File: config.mk
export PLATFORM = ihp-sg13g2
export DESIGN_NAME = ifu_prefetch_queue_flat
export DESIGN_NICKNAME = d
export VERILOG_FILES = /design/src/rtl/ifu_prefetch_if.sv /design/src/rtl/ifu_prefetch_queue.sv /design/src/flat_wrapper.sv
export SDC_FILE = /design/constraint.sdc
export NUM_CORES = 1
export LEC_CHECK = 0
export BUFFER_PORTS_ARGS = -buffer_cell sg13g2_buf_1
export CORE_UTILIZATION = 53
export DETAILED_ROUTE_END_ITERATION = 10
export PLACE_DENSITY = 0.79
export SLEW_MARGIN = 30
export SYNTH_ARGS = -nofsm -noshare
export SYNTH_HDL_FRONTEND = slang
export SYNTH_SLANG_ARGS = --single-unit
File: constraint.sdc
create_clock -name clk -period 1.7 [get_ports clk]
set_input_delay 0.255 -clock clk [delete_from_list [all_inputs] [get_ports clk]]
set_output_delay 0.255 -clock clk [all_outputs]
set_load 0.01 [all_outputs]
File: src/rtl/ifu_prefetch_if.sv
// Fetch-side bundle of the instruction prefetch queue: redirect/consumer handshake plus I-Port bus.
// The master modport is the prefetch unit; the slave modport is the core/bus environment around it.
interface ifu_prefetch_if #(
    parameter int ADDR_WIDTH = 32,
    parameter int DATA_WIDTH = 32,
    parameter int DEPTH      = 4
);
    localparam int CW = $clog2(DEPTH) + 1;

    // Consumer handshake: an entry transfers when o_valid & i_ready are both high at a rising
    // clock edge; o_valid and the head fields stay stable until that transfer or a redirect.
    logic                  i_redirect;
    logic [ADDR_WIDTH-1:0] i_pc;
    logic                  i_ready;
    logic                  o_valid;
    logic [DATA_WIDTH-1:0] o_instr;
    logic [ADDR_WIDTH-1:0] o_instr_pc;
    logic                  o_err_align;
    logic                  o_err_bus;
    logic [CW-1:0]         o_count;
    logic [ADDR_WIDTH-1:0] o_IAddr;
    logic                  o_IRdC;
    logic [DATA_WIDTH-1:0] i_IData;
    logic                  i_IRdy;
    logic                  i_IErr;

    modport master (
        input  i_redirect, i_pc, i_ready, i_IData, i_IRdy, i_IErr,
        output o_valid, o_instr, o_instr_pc, o_err_align, o_err_bus, o_count, o_IAddr, o_IRdC
    );

    modport slave (
        output i_redirect, i_pc, i_ready, i_IData, i_IRdy, i_IErr,
        input  o_valid, o_instr, o_instr_pc, o_err_align, o_err_bus, o_count, o_IAddr, o_IRdC
    );
endinterface

File: src/rtl/ifu_prefetch_queue.sv
// Sequential instruction prefetch queue with redirect flush and in-band fault entries.
// Define IFU_BYPASS_EN to forward a bus response straight to the head when the queue is empty.
module ifu_prefetch_queue #(
    parameter int                    ADDR_WIDTH = 32,
    parameter int                    DATA_WIDTH = 32,
    parameter int                    DEPTH      = 4,
    parameter int                    INSTR_SIZE = 4,
    parameter logic [ADDR_WIDTH-1:0] RESET_ADDR = '0
) (
    input  logic                 clk,
    input  logic                 rst,
    ifu_prefetch_if.master       bus,
    output logic [1:0]           o_dbg_state
);
    localparam int PW = $clog2(DEPTH);
    localparam int CW = PW + 1;

    typedef enum logic [1:0] {
        S_IDLE = 2'd0,
        S_REQ  = 2'd1,
        S_DROP = 2'd2,
        S_HALT = 2'd3
    } state_t;

    state_t                r_state;
    logic [ADDR_WIDTH-1:0] r_fetch_pc;
    logic [ADDR_WIDTH-1:0] r_IAddr;
    logic                  r_IRdC;

    logic [DATA_WIDTH-1:0] r_instr [DEPTH];
    logic [ADDR_WIDTH-1:0] r_pc    [DEPTH];
    logic [DEPTH-1:0]      r_ea;
    logic [DEPTH-1:0]      r_eb;
    logic [PW-1:0]         r_wr_ptr;
    logic [PW-1:0]         r_rd_ptr;
    logic [CW-1:0]         r_count;

    logic                  w_resp;
    logic                  w_full;
    logic                  w_empty;
    logic                  w_misaligned;
    logic                  w_push;
    logic [DATA_WIDTH-1:0] w_push_instr;
    logic                  w_push_ea;
    logic                  w_push_eb;
    logic                  w_write;
    logic                  w_pop_q;
    logic                  w_valid;

    assign w_resp       = bus.i_IRdy | bus.i_IErr;
    assign w_full       = (r_count == CW'(DEPTH));
    assign w_empty      = (r_count == '0);
    assign w_misaligned = (r_fetch_pc[1:0] != 2'b00);
    assign w_pop_q      = !w_empty && bus.i_ready;

    // Entry produced this cycle; a redirect squashes it along with the rest of the queue.
    always_comb begin
        w_push       = 1'b0;
        w_push_instr = '0;
        w_push_ea    = 1'b0;
        w_push_eb    = 1'b0;
        case (r_state)
            S_IDLE: begin
                if (!w_full && w_misaligned) begin
                    w_push    = 1'b1;
                    w_push_ea = 1'b1;
                end
            end
            S_REQ: begin
                if (bus.i_IErr) begin
                    w_push    = 1'b1;
                    w_push_eb = 1'b1;
                end else if (bus.i_IRdy) begin
                    w_push       = 1'b1;
                    w_push_instr = bus.i_IData;
                end
            end
            default: ;
        endcase
        if (bus.i_redirect) begin
            w_push = 1'b0;
        end
    end

`ifdef IFU_BYPASS_EN
    logic w_bypass;
    assign w_bypass = w_empty && (r_state == S_REQ) && bus.i_IRdy && !bus.i_IErr && !bus.i_redirect;
    assign w_write  = w_push && !(w_bypass && bus.i_ready);
`else
    assign w_write  = w_push;
`endif

    always_comb begin
        w_valid        = !w_empty;
        bus.o_instr    = r_instr[r_rd_ptr];
        bus.o_instr_pc = r_pc[r_rd_ptr];
        bus.o_err_align = r_ea[r_rd_ptr];
        bus.o_err_bus  = r_eb[r_rd_ptr];
`ifdef IFU_BYPASS_EN
        if (w_bypass) begin
            w_valid         = 1'b1;
            bus.o_instr     = bus.i_IData;
            bus.o_instr_pc  = r_fetch_pc;
            bus.o_err_align = 1'b0;
            bus.o_err_bus   = 1'b0;
        end
`endif
        bus.o_err_align = bus.o_err_align & w_valid;
        bus.o_err_bus   = bus.o_err_bus & w_valid;
    end

    assign bus.o_valid = w_valid;
    assign bus.o_count = r_count;
    assign bus.o_IAddr = r_IAddr;
    assign bus.o_IRdC  = r_IRdC;
    assign o_dbg_state = r_state;

    // Entry storage needs no reset: the head fields are only meaningful while o_valid is high.
    always_ff @(posedge clk) begin
        if (w_write) begin
            r_instr[r_wr_ptr] <= w_push_instr;
            r_pc[r_wr_ptr]    <= r_fetch_pc;
            r_ea[r_wr_ptr]    <= w_push_ea;
            r_eb[r_wr_ptr]    <= w_push_eb;
        end
    end

    always_ff @(posedge clk or posedge rst) begin
        if (rst) begin
            r_wr_ptr <= '0;
            r_rd_ptr <= '0;
            r_count  <= '0;
        end else if (bus.i_redirect) begin
            r_wr_ptr <= '0;
            r_rd_ptr <= '0;
            r_count  <= '0;
        end else begin
            if (w_write) begin
                r_wr_ptr <= r_wr_ptr + PW'(1);
            end
            if (w_pop_q) begin
                r_rd_ptr <= r_rd_ptr + PW'(1);
            end
            r_count <= r_count + CW'(w_write) - CW'(w_pop_q);
        end
    end

    // Only one read is ever in flight, so a slot reserved at issue time is still free on return.
    always_ff @(posedge clk or posedge rst) begin
        if (rst) begin
            r_state    <= S_IDLE;
            r_fetch_pc <= RESET_ADDR;
            r_IAddr    <= '0;
            r_IRdC     <= 1'b0;
        end else if (bus.i_redirect) begin
            r_fetch_pc <= bus.i_pc;
            if ((r_state == S_REQ || r_state == S_DROP) && !w_resp) begin
                r_state <= S_DROP;
            end else begin
                r_state <= S_IDLE;
                r_IRdC  <= 1'b0;
            end
        end else begin
            case (r_state)
                S_IDLE: begin
                    if (!w_full) begin
                        if (w_misaligned) begin
                            r_state <= S_HALT;
                        end else begin
                            r_IRdC  <= 1'b1;
                            r_IAddr <= r_fetch_pc;
                            r_state <= S_REQ;
                        end
                    end
                end
                S_REQ: begin
                    if (bus.i_IErr) begin
                        r_IRdC  <= 1'b0;
                        r_state <= S_HALT;
                    end else if (bus.i_IRdy) begin
                        r_IRdC     <= 1'b0;
                        r_fetch_pc <= r_fetch_pc + ADDR_WIDTH'(INSTR_SIZE);
                        r_state    <= S_IDLE;
                    end
                end
                S_DROP: begin
                    if (w_resp) begin
                        r_IRdC  <= 1'b0;
                        r_state <= S_IDLE;
                    end
                end
                default: ;
            endcase
        end
    end
endmodule

File: src/flat_wrapper.sv
// flat-port wrapper written by rule: the top's interface ports become plain ports
module ifu_prefetch_queue_flat 
#(
    parameter int                    ADDR_WIDTH = 32,
    parameter int                    DATA_WIDTH = 32,
    parameter int                    DEPTH      = 4,
    parameter int                    INSTR_SIZE = 4,
    parameter logic [ADDR_WIDTH-1:0] RESET_ADDR = '0
)
  (clk, rst, o_dbg_state, bus_i_redirect, bus_i_pc, bus_i_ready, bus_i_IData, bus_i_IRdy, bus_i_IErr, bus_o_valid, bus_o_instr, bus_o_instr_pc, bus_o_err_align, bus_o_err_bus, bus_o_count, bus_o_IAddr, bus_o_IRdC);
  ifu_prefetch_if #(.ADDR_WIDTH(ADDR_WIDTH), .DATA_WIDTH(DATA_WIDTH), .DEPTH(DEPTH)) bus_i ();
  input  logic clk;
  input  logic rst;
  output logic [1:0] o_dbg_state;
  input wire logic [$bits(bus_i.i_redirect)-1:0] bus_i_redirect;
  input wire logic [$bits(bus_i.i_pc)-1:0] bus_i_pc;
  input wire logic [$bits(bus_i.i_ready)-1:0] bus_i_ready;
  input wire logic [$bits(bus_i.i_IData)-1:0] bus_i_IData;
  input wire logic [$bits(bus_i.i_IRdy)-1:0] bus_i_IRdy;
  input wire logic [$bits(bus_i.i_IErr)-1:0] bus_i_IErr;
  output wire logic [$bits(bus_i.o_valid)-1:0] bus_o_valid;
  output wire logic [$bits(bus_i.o_instr)-1:0] bus_o_instr;
  output wire logic [$bits(bus_i.o_instr_pc)-1:0] bus_o_instr_pc;
  output wire logic [$bits(bus_i.o_err_align)-1:0] bus_o_err_align;
  output wire logic [$bits(bus_i.o_err_bus)-1:0] bus_o_err_bus;
  output wire logic [$bits(bus_i.o_count)-1:0] bus_o_count;
  output wire logic [$bits(bus_i.o_IAddr)-1:0] bus_o_IAddr;
  output wire logic [$bits(bus_i.o_IRdC)-1:0] bus_o_IRdC;
  assign bus_i.i_redirect = bus_i_redirect;
  assign bus_i.i_pc = bus_i_pc;
  assign bus_i.i_ready = bus_i_ready;
  assign bus_i.i_IData = bus_i_IData;
  assign bus_i.i_IRdy = bus_i_IRdy;
  assign bus_i.i_IErr = bus_i_IErr;
  assign bus_o_valid = bus_i.o_valid;
  assign bus_o_instr = bus_i.o_instr;
  assign bus_o_instr_pc = bus_i.o_instr_pc;
  assign bus_o_err_align = bus_i.o_err_align;
  assign bus_o_err_bus = bus_i.o_err_bus;
  assign bus_o_count = bus_i.o_count;
  assign bus_o_IAddr = bus_i.o_IAddr;
  assign bus_o_IRdC = bus_i.o_IRdC;
  ifu_prefetch_queue #(.ADDR_WIDTH(ADDR_WIDTH), .DATA_WIDTH(DATA_WIDTH), .DEPTH(DEPTH), .INSTR_SIZE(INSTR_SIZE), .RESET_ADDR(RESET_ADDR)) u_core (.clk(clk), .rst(rst), .bus(bus_i), .o_dbg_state(o_dbg_state));
endmodule
After elaboration in Yosys (flattened, before gate mapping)
Memory sizes are Yosys's and may differ from the RTL's.
Cells that the tools add are included.

storage, ports and cells
  bits in registers = 82
  memory bits (writable) = 256
  word-level logic and storage cells = 100
  memories = 2

operators by class
  add/sub/neg operators = 5
  $lt $le $gt $ge = 3
  equality and inequality tests = 9
  multiplexer cells = 46
  bitwise logic cells = 6
  reductions and logical operators = 20

memories
  memory          words  width  rd ports  clocked after Yosys merged registers in  write ports  line                      RTL
  u_core.r_instr  4      32     1         0                                        1            ifu_prefetch_queue.sv:30  logic [DATA_WIDTH-1:0] r_instr [DEPTH];
  u_core.r_pc     4      32     1         0                                        1            ifu_prefetch_queue.sv:31  logic [ADDR_WIDTH-1:0] r_pc [DEPTH];

operators by type and width
  kind                     number
  $mux W32                 7
  $add A32 B3 Y32 const B  1
  $mux W2                  11
  $mux W1                  19
  $reduce_bool A2 Y1       5
  $bwmux W4                2
  $reduce_and A4 Y1        2
  $lt A2 B3 Y1 const B     2
  $ne A3 B3 Y1 const B     2
  $pmux W2 S3              1
  $reduce_and A6 Y1        1
  $add A2 B1 Y2 const B    2
  $bmux W1 S2              2
  $logic_and A1 B1 Y1      4
  $ne A2 B2 Y1 const B     2
  $ne A4 B4 Y1 const B     1
  $reduce_bool A4 Y1       1
  $add A3 B1 Y3            1
  $eq A3 B3 Y1 const B     1
  $logic_not A1 Y1         3
  $logic_not A3 Y1         1
  $mux W3                  1
  $ne A3 B2 Y1 const B     1
  $not A1 Y1               3
  12 further kinds         13

Longest topological paths before layout
Gate-level depths: netlist of the first run.

  depth in word-level cells = 9
  mapped depth = 9

Worst setup path after synthesis of the first run
OpenSTA, ideal clock, no wires.

  path kind = flip-flop to flip-flop
  from = register u_core.r_fetch_pc[13]
  to = register u_core.r_fetch_pc[25]
  arrival = 1.155 ns
  slack = 0.426 ns
  stages on the path, launching flop included = 8
  buffers on the path = 2
  cells stage by stage = dfrbpq_1 buf_16 nand4_1 or4_1 or3_2 buf_8 or4_1 nand3_1

on the way
  longest elaborated chain between the ends = 5

RTL lines
  item                    line                       RTL
  start, declared         ifu_prefetch_queue.sv:26   logic [ADDR_WIDTH-1:0] r_fetch_pc;
  start signal, assigned  ifu_prefetch_queue.sv:156  r_fetch_pc <= bus.i_pc;
  start signal, assigned  ifu_prefetch_queue.sv:182  r_fetch_pc <= r_fetch_pc + ADDR_WIDTH'(INSTR_SIZE);
  $add A32 B3 Y32         ifu_prefetch_queue.sv:182
  $mux W32                ifu_prefetch_queue.sv:180  end else if (bus.i_IRdy) begin
  $mux W32                ifu_prefetch_queue.sv:177  if (bus.i_IErr) begin
  $mux W32                ifu_prefetch_queue.sv:164  case (r_state)
  $mux W32                ifu_prefetch_queue.sv:155  end else if (bus.i_redirect) begin

Every way passes these cells. The select of a mux whose other input is x is not followed.
A chain may end at the register's enable or synchronous reset.

Final worst setup path of the first run
  from = register u_core.r_rd_ptr[0]
  to = output bus_o_instr_pc[0]

on the way
  longest elaborated chain between the ends = 1

RTL lines
  item                    line                       RTL
  start, declared         ifu_prefetch_queue.sv:35   logic [PW-1:0] r_rd_ptr;
  start signal, assigned  ifu_prefetch_queue.sv:142  r_rd_ptr <= r_rd_ptr + PW'(1);
  $mem_v2 Z4 W32          n/a
  end, declared           flat_wrapper.sv:23         output wire logic [$bits(bus_i.o_instr_pc)-1:0] bus_o_instr_pc;

Every way passes these cells.

==> results.json, run 1 <==
{
  "outcome": "completed",
  "crit_path_max_fanout": 8,
  "clockBufferDepth": 3,
  "rr_worst_depth": 9,
  "n_tap_cell": 0,
  "place_ws_ns": 0.04552,
  "path_clk_slew_ns": 0.03,
  "rows": 60,
  "fanout_violations": 0,
  "holdPathStages": 3,
  "grt.total_usage": 0.09699,
  "yosysWarnings": 1,
  "final_util": 0.6480,
  "first_pass_iters": 5,
  "n_antenna_cell": 0,
  "period_minus_slack_ns": 1.567,
  "die_h_um": 266.3,
  "synth_area_leaders": "dfrbpq_1 (58%), mux4_1 (8.9%), mux2_1 (8.1%)",
  "grt_pass1_vias": 11311,
  "synth_top_area_frac": 0.5840,
  "htree_levels": 3,
  "dpl.hpwl_mm": 40.43,
  "route.detailed.drc": 0,
  "drtIter0Drc": 579,
  "finalPower_mw": 26.00,
  "synth-seq-area-share": 0.5840,
  "cp_cell_sequence": "buf_8 > buf_2 > mux4_1 > buf_1",
  "clockRootBuffer": "buf_8",
  "cellPowerDensity_mw_per_mm2": 766.4,
  "synth.cell_area_mm2": 0.02836,
  "cpMaxStageDelayCell": "mux4_1",
  "worst_slack_ns": 0.1326,
  "port_buffers": 174,
  "multi_input_area_mm2": 0.01011,
  "max_cap_violations": 0,
  "fillers": 2381,
  "grt_max_degree": 9,
  "cp-start-kind": "flop",
  "drt-vias-per-instance": 5.913,
  "antenna_found_initial": 0,
  "avgRoutedWirePerCell_um": 29.02,
  "ios": 175,
  "dp_cells": 1750,
  "core-area_mm2": 0.05236,
  "fmax_ghz": 0.6380,
  "regArea_mm2": 0.01656,
  "endpoint_kind": "output port",
  "hold_buffers": 0,
  "metal4_length_um": 850,
  "clkLatencyLatePin_ns": 0.32,
  "crit_family": "buffers and inverters",
  "wl_metal2_mm": 28.49,
  "tns_ns": 0,
  "syn_avg_cell_area_um2": 22.45,
  "vias": 10702,
  "fin_hold_ws_ns": 0.09291,
  "syn_inst": 1263,
  "ant_nets": 0,
  "ys_ff_latch": 338,
  "overflow": 0,
  "start_util": 0.5415,
  "ys.flop_type": "dfrbpq_1",
  "fin_cells": 1810,
  "slew_headroom": 0.7993,
  "hold_class": "input pin to flop",
  "final_nets": 1876,
  "crit_cells": 4,
  "rsz0062_at_grt": "no",
  "final.period_utilization": 0.9220,
  "yosysTopAreaCell": "dfrbpq_1",
  "worst-path-buf-inv": 3,
  "worst_ep_required_time_ns": 1.44,
  "setup_viol": 0,
  "clock-sinks": 338,
  "hold_viol": 0,
  "gp_congestion": 0.5130,
  "top_layer": "Metal5",
  "ir_drop_mv": 30.10,
  "fp.dieW_um": 266.3,
  "critPathMaxStageDelay_ns": 0.31,
  "wl_metal3_mm": 23.19,
  "cts_tree": "built",
  "maxSlewViolCount": 0,
  "area_delta_synth_final_pct": 19.66,
  "wl_mm": 52.54,
  "numCtsBuffers": 52,
  "placed_area_mm2": 0.03147,
  "ys_top_cells_by_count": "dfrbpq_1 (338), nand2_1 (240), o21ai_1 (207)",
  "worstPathArrival_ns": 1.31,
  "synth.most_common_cell": "dfrbpq_1",
  "path_class": "flop to output port",
  "leakagePower_nw": 1395,
  "synth_cell_type_count": 34,
  "tightest_slew_ns": 0.5033,
  "worst_clock_skew_ns": 0.01142,
  "drive_gt1_frac": 0.06906,
  "final_area_mm2": 0.03393,
  "dieArea_mm2": 0.07092,
  "grt_pass1_wl_mm": 80.99
}
==> tightest hold or removal path: stages <==
cell,delay [ns]
buf_1,0.05
nand2_1,0.04
o21ai_1,0.04
==> placed cells by master (no fill, tap or decap), types with 13 or more instances in the layout <==
| cell type | n |
|---|---|
| nand4_1 | 15 |
| buf_1 | 296 |
| nand3_1 | 16 |
| xor2_1 | 15 |
| buf_16 | 49 |
| nor2_1 | 13 |
| mux2_1 | 126 |
| nand2_1 | 240 |
| mux4_1 | 66 |
| o21ai_1 | 207 |
| inv_1 | 13 |
| buf_8 | 21 |
| buf_2 | 37 |
| tiehi | 264 |
| dfrbpq_1 | 336 |
==> state kept, by name, summed over array words and instances, names as in the netlist <==
signal and cells:
u_core.r_instr 128, u_core.r_pc 128, u_core.bus.o_IAddr 32, u_core.r_fetch_pc 32, u_core.r_ea 4, u_core.r_eb 4
u_core.bus.o_count 3, u_core.o_dbg_state 2, u_core.r_rd_ptr 2, u_core.r_wr_ptr 2, u_core.bus.o_IRdC 1
==> cell type report <==
class / instances / area share
timing repair buffer: 349 / 0.08326
tie: 264 / 0.05647
multi-input combinational: 787 / 0.2981
clock buffer: 58 / 0.07176
sequential: 338 / 0.4881
inverter: 14 / 0.002299
==> report_power, final <==
group	internal, mW	total (mW)	switching (mW)
sequential	13.8	14.6	0.823
clock	4.55	6.86	2.30
combinational	2.55	4.54	1.99
==> path summary, 6_finish.rpt <==
check / startpoint / slack, ns / end
setup / recovery: u_core.r_rd_ptr[0] / 0.13 / bus_o_instr_pc[0]
min in group asynchronous: rst / 0.16 / u_core.bus.o_IAddr[4]
setup reg to reg: u_core.bus.o_count[0] / 0.16 / u_core.r_instr[2][29]
hold reg to reg: u_core.bus.o_IAddr[0] / 0.27 / u_core.bus.o_IAddr[0]
max in group asynchronous: rst / 0.96 / u_core.o_dbg_state[0]
hold / removal: bus_i_pc[2] / 0.09 / u_core.r_fetch_pc[2]
==> kinds of logic (layout without fill, tap and decap cells) <==
kind of cell / Yosys count / in the layout / synth area share
other: 1 / 264 / 0.0002560
and+or+nand+nor: 351 / 351 / 0.1024
AOI/OAI and AO/OA: 215 / 215 / 0.06917
DFF: 338 / 338 / 0.5840
buffers and inverters: 137 / 421 / 0.05912
xor gates and xnor gates: 24 / 24 / 0.01229
muxes: 197 / 197 / 0.1728
==> routing by layer <==
metal / GRT usage / vias to the layer above
Metal5: 0 / -
Metal4: 0.0004257 / 2
Metal2: 0.2421 / 4958
Metal3: 0.1538 / 142
Metal1: - / 5600
==> what timing repair did <==
item | CTS | global route
pin swaps | 0 | 2
setup buffers | 0 | 2
setup endpoints to repair | 10 | 43
resized for setup | 2 | 2
(Power assumes the default switching activity.)
==> run 2, diff against run 1 <==
--- a/config.mk
+++ b/config.mk
@@ -6,9 +6,9 @@
 export NUM_CORES = 1
 export LEC_CHECK = 0
 export BUFFER_PORTS_ARGS = -buffer_cell sg13g2_buf_1
-export CORE_UTILIZATION = 53
+export CORE_UTILIZATION = 60
 export DETAILED_ROUTE_END_ITERATION = 10
-export PLACE_DENSITY = 0.79
+export PLACE_DENSITY = 0.84
 export SLEW_MARGIN = 30
 export SYNTH_ARGS = -nofsm -noshare
 export SYNTH_HDL_FRONTEND = slang
==> constraint.sdc (replaced) <==
create_clock -name clk -period 1.9 [get_ports clk]
set_input_delay 0.285 -clock clk [delete_from_list [all_inputs] [get_ports clk]]
set_output_delay 0.285 -clock clk [all_outputs]
set_load 0.01 [all_outputs]
==> run 2 against run 1 <==
Design area shrank 0.54%. Worst setup slack worse by 0.019 ns. Largest cell class unchanged. Count of clock-buffer cells in the layout stayed put. Critical path depth shrank 1. Sequential share of layout area up 0.25 points. Critical endpoint is now bus_o_instr_pc[18]. Sequential power is 10% lower. Register-to-register slack hardly changed. Highest routed layer unchanged. Largest power group unchanged.
==> results.json, run 2 (synthesis results as in run 1) <==
{
  "vias": 10827,
  "final.period_utilization": 0.9402,
  "grt.total_usage": 0.1074,
  "outcome": "completed",
  "area_delta_synth_final_pct": 19.01,
  "gp_congestion": 0.5310,
  "numCtsBuffers": 52,
  "dp_cells": 1744,
  "final_cell_mix": "dfrbpq_1 (338), buf_1 (304), tiehi (264)",
  "rows": 57,
  "holdPathStages": 3,
  "leakagePower_nw": 1063,
  "r2r_end": "u_core.r_instr[0][13]",
  "die_h_um": 252.4,
  "tightest_slew_ns": 0.5322,
  "drtIter0Drc": 585,
  "period_minus_slack_ns": 1.786,
  "cp-start-kind": "flop",
  "worst_slack_ns": 0.1135,
  "clock-sinks": 338,
  "maxSlewViolCount": 0,
  "place_ws_ns": 0.2281,
  "worst_clock_skew_ns": 0.008990,
  "placed_area_mm2": 0.03131,
  "fanout_violations": 0,
  "ctsResizeCount": 0,
  "cellPowerDensity_mw_per_mm2": 688.1,
  "n_antenna_cell": 0,
  "worst_ep_required_time_ns": 1.62,
  "rsz0062_at_grt": "no",
  "rr_startpoint": "u_core.bus.o_count[0]",
  "ios": 175,
  "slew_headroom": 0.7878,
  "avgRoutedWirePerCell_um": 29.01,
  "wl_mm": 52.28,
  "hold_viol": 0,
  "crit_path_max_fanout": 7,
  "endpoint_kind": "output port",
  "fin_cells": 1802,
  "fmax_ghz": 0.5598,
  "route.detailed.drc": 0,
  "worstPathArrival_ns": 1.50,
  "hp-start": "bus_i_pc[11]",
  "setup_viol": 0,
  "drt-vias-per-instance": 6.008,
  "cts_setup_buffers": 0,
  "drive_gt1_frac": 0.05882,
  "dpl.hpwl_mm": 39.69,
  "overflow": 0,
  "clockBufferDepth": 3,
  "path_clk_slew_ns": 0.03,
  "core-area_mm2": 0.04675,
  "ant_nets": 0,
  "cts_tree": "built",
  "path_class": "flop to output port",
  "antenna_found_initial": 0,
  "final_nets": 1868,
  "rr_worst_depth": 7,
  "clkLatencyLatePin_ns": 0.32,
  "grt_pass1_wl_mm": 81.46,
  "fin_hold_ws_ns": 0.1284,
  "n_tap_cell": 0,
  "port_buffers": 174,
  "final_area_mm2": 0.03375,
  "htree_levels": 3,
  "layout_commonest_cell": "dfrbpq_1",
  "start_util": 0.6066,
  "r2r_slack_ns": 0.16,
  "ir_drop_mv": 11.70,
  "holdPathEnd": "u_core.r_fetch_pc[11]",
  "reg_top3": "u_core.r_instr x128, u_core.r_pc x128",
  "fp.dieW_um": 252.4,
  "clockRootBuffer": "buf_8",
  "first_pass_iters": 5,
  "grt_max_degree": 9,
  "hold_buffers": 0,
  "grt_pass1_vias": 11304,
  "hold_class": "input pin to flop",
  "final_util": 0.7219,
  "dieArea_mm2": 0.06370,
  "finalPower_mw": 23.22,
  "max_cap_violations": 0,
  "tns_ns": 0
}
-- run 2: worst max-delay path, cell delays in order (launching register included) --
cell and delay, ns:
dfrbpq_1 0.35, buf_1 0.39, mux4_1 0.34, buf_1 0.10
-- run 2: cell type report --
cell class,count,area (um2)
sequential,338,16560
tie,264,1916
clock buffer,58,2435
inverter,14,76.20
fill,1863,13000
multi-input combinational,787,10110
timing repair buffer,341,2647
-- run 2: worst max-delay path by stage --
stage	start	to	slack [ns]	cells past startpoint
floorplan	rst	u_core.bus.o_IAddr[0]	0.12	1
global placement	bus_i_IRdy	u_core.r_fetch_pc[22]	0.30	7
detailed placement	u_core.bus.o_count[0]	u_core.r_instr[0][13]	0.23	7
CTS	u_core.r_rd_ptr[0]	bus_o_instr_pc[18]	0.08	3
global route	u_core.bus.o_count[0]	u_core.r_instr[0][15]	0.003	7
finish	u_core.r_rd_ptr[0]	bus_o_instr_pc[18]	0.11	3
-- run 2: power breakdown --
part	switching (mW)	internal, mW
clock	2.06	4.07
combinational	1.76	2.25
sequential	0.746	12.3
total	4.57	18.7
-- run 2: layer usage --
layer / vias up / global-route usage / routed length, um
Metal1: 5581 / - / -
Metal2: 4981 / 0.2748 / 28300
Metal3: 262 / 0.1631 / 22160
Metal4: 3 / 0.003926 / 1815
Metal5: - / 0 / 5
==> run 3, diff against run 2 <==
--- a/config.mk
+++ b/config.mk
@@ -5,11 +5,10 @@
 export SDC_FILE = /design/constraint.sdc
 export NUM_CORES = 1
 export LEC_CHECK = 0
-export BUFFER_PORTS_ARGS = -buffer_cell sg13g2_buf_1
 export CORE_UTILIZATION = 60
 export DETAILED_ROUTE_END_ITERATION = 10
-export PLACE_DENSITY = 0.84
-export SLEW_MARGIN = 30
+export DONT_BUFFER_PORTS = 1
+export PLACE_DENSITY = 0.8
 export SYNTH_ARGS = -nofsm -noshare
 export SYNTH_HDL_FRONTEND = slang
 export SYNTH_SLANG_ARGS = --single-unit
==> run 3 against run 2 <==
Non-clock buffer count decreased by 179. Fmax grew 1.7%. Worst hold slack worse by 0.065 ns. Die area did not move. Combinational power decreased by 12%. Register-to-register slack better by 0.07 ns. Clock power about the same. Routed wire length down 3.7%. Global-route usage fell by 0.47 points. Cell count fell by 9.9%. Worst setup slack gained 0.030 ns. Critical path depth shrank 1. Largest power group unchanged.
==> results.json, run 3 (synthesis results as in run 1) <==
{
  "die_h_um": 252.4,
  "use_metal3": 0.1599,
  "maxSlewViolCount": 0,
  "grt_pass1_wl_mm": 77.49,
  "clock-sinks": 338,
  "drive_gt1_frac": 0.06100,
  "ant_nets": 0,
  "startpoint": "u_core.r_rd_ptr[0]",
  "leakagePower_nw": 1127,
  "fillers": 1963,
  "htree_levels": 3,
  "first_pass_iters": 6,
  "metal4_length_um": 481,
  "antenna_found_initial": 0,
  "clkLatencyLatePin_ns": 0.32,
  "period_minus_slack_ns": 1.756,
  "endpoint_kind": "output port",
  "hold_class": "input pin to flop",
  "overflow": 0,
  "vias": 9980,
  "worstPathArrival_ns": 1.47,
  "multi_input_area_mm2": 0.01011,
  "clockRootBuffer": "buf_8",
  "tns_ns": 0,
  "ctsResizeCount": 0,
  "layout_commonest_cell": "dfrbpq_1",
  "top_usage_layer": "Metal2",
  "regArea_mm2": 0.01656,
  "grt_pass1_vias": 10486,
  "port_buffers": 0,
  "slew_headroom": 0.8105,
  "metal2_usage": 0.2612,
  "worst_ep_required_time_ns": 1.62,
  "setup_viol": 0,
  "outcome": "completed",
  "worst-path-buf-inv": 1,
  "final_cell_mix": "dfrbpq_1 (338), tiehi (264), nand2_1 (240)",
  "cts_tree": "built",
  "area_delta_synth_final_pct": 14.33,
  "final_nets": 1689,
  "rsz0062_at_grt": "no",
  "fmax_ghz": 0.5694,
  "start_util": 0.6066,
  "cts_setup_buffers": 0,
  "drt-vias-per-instance": 6.149,
  "hp-start": "bus_i_pc[16]",
  "path_class": "flop to output port",
  "wl_metal3_mm": 22.02,
  "grt_max_degree": 94,
  "ir_drop_mv": 8.307,
  "cellPowerDensity_mw_per_mm2": 704.1,
  "wl_mm": 50.36,
  "rows": 57,
  "numCtsBuffers": 52,
  "max_cap_violations": 0,
  "clockBufferDepth": 3,
  "cp-start-kind": "flop",
  "n_tap_cell": 0,
  "crit_family": "buffers and inverters",
  "cpMaxStageDelayCell": "buf_1",
  "critPathMaxStageDelay_ns": 0.42,
  "wl_metal2_mm": 27.85,
  "rr_startpoint": "u_core.o_dbg_state[0]",
  "n_antenna_cell": 0,
  "cp_cell_sequence": "buf_1 > mux4_1",
  "fanout_violations": 0,
  "gp_congestion": 0.5199,
  "grtUsagemetal4": 0.0002707,
  "drtIter0Drc": 528,
  "hold_viol": 0,
  "finalPower_mw": 22.83,
  "final.period_utilization": 0.9244,
  "path_clk_slew_ns": 0.03,
  "route.detailed.drc": 0,
  "ios": 175,
  "fin_hold_ws_ns": 0.06365,
  "final_util": 0.6935,
  "tightest_slew_ns": 0.4752,
  "reg_top3": "u_core.r_instr x128, u_core.r_pc x128",
  "worst_clock_skew_ns": 0.01175,
  "dieArea_mm2": 0.06370,
  "avgRoutedWirePerCell_um": 31.03,
  "hold_buffers": 0,
  "core-area_mm2": 0.04675,
  "crit_path_max_fanout": 8,
  "grt.total_usage": 0.1027,
  "fp.dieW_um": 252.4,
  "dpl.hpwl_mm": 38.46
}
[run 3: cell types whose count changed in the layout (fill, tap and decap cells not counted), sizes merged]
| cell | before | now |
|---|---|---|
| buf | 399 | 220 |
[run 3: per-stage QoR]
stage,worst slack (ns),cell area (um2),instances
2_1_floorplan,0.1193,30260,1526
3_3_place_gp,0.2908,29970,1563
3_5_place_dp,0.2295,29970,1563
4_1_cts,0.08727,32400,1621
5_1_grt,0.02118,32420,1623
6_report,0.1437,32420,1623
[run 3: final timing paths]
check / endpoint / slack, ns / cells past startpoint
min in group asynchronous: u_core.bus.o_IAddr[1] / 0.31 / 1
worst min register to register: u_core.r_instr[1][30] / 0.28 / 2
worst max-delay path: bus_o_instr_pc[17] / 0.14 / 2
max in group asynchronous: u_core.r_fetch_pc[24] / 0.99 / 3
worst max register to register: u_core.r_fetch_pc[27] / 0.23 / 6
worst min-delay path: u_core.r_fetch_pc[16] / 0.06 / 2
[run 3: final cells by class]
| type | count | area share |
|---|---|---|
| Clock buffer | 58 | 0.07511 |
| Inverter | 14 | 0.002351 |
| Multi-Input combinational cell | 787 | 0.3120 |
| Sequential cell | 338 | 0.5108 |
| Tie cell | 264 | 0.05910 |
| Timing Repair Buffer | 162 | 0.04069 |
[run 3: power by group]
group / internal, mW / switching [mW]
Clock: 4.07 / 2.07
Combinational: 1.98 / 1.53
Sequential: 12.3 / 0.837
[run 3: metal layers]
metal,vias to the layer above,part of all wire
Metal2,4650,0.55
Metal5,-,0.000040
Metal1,5219,-
Metal3,109,0.44
Metal4,2,0.0096
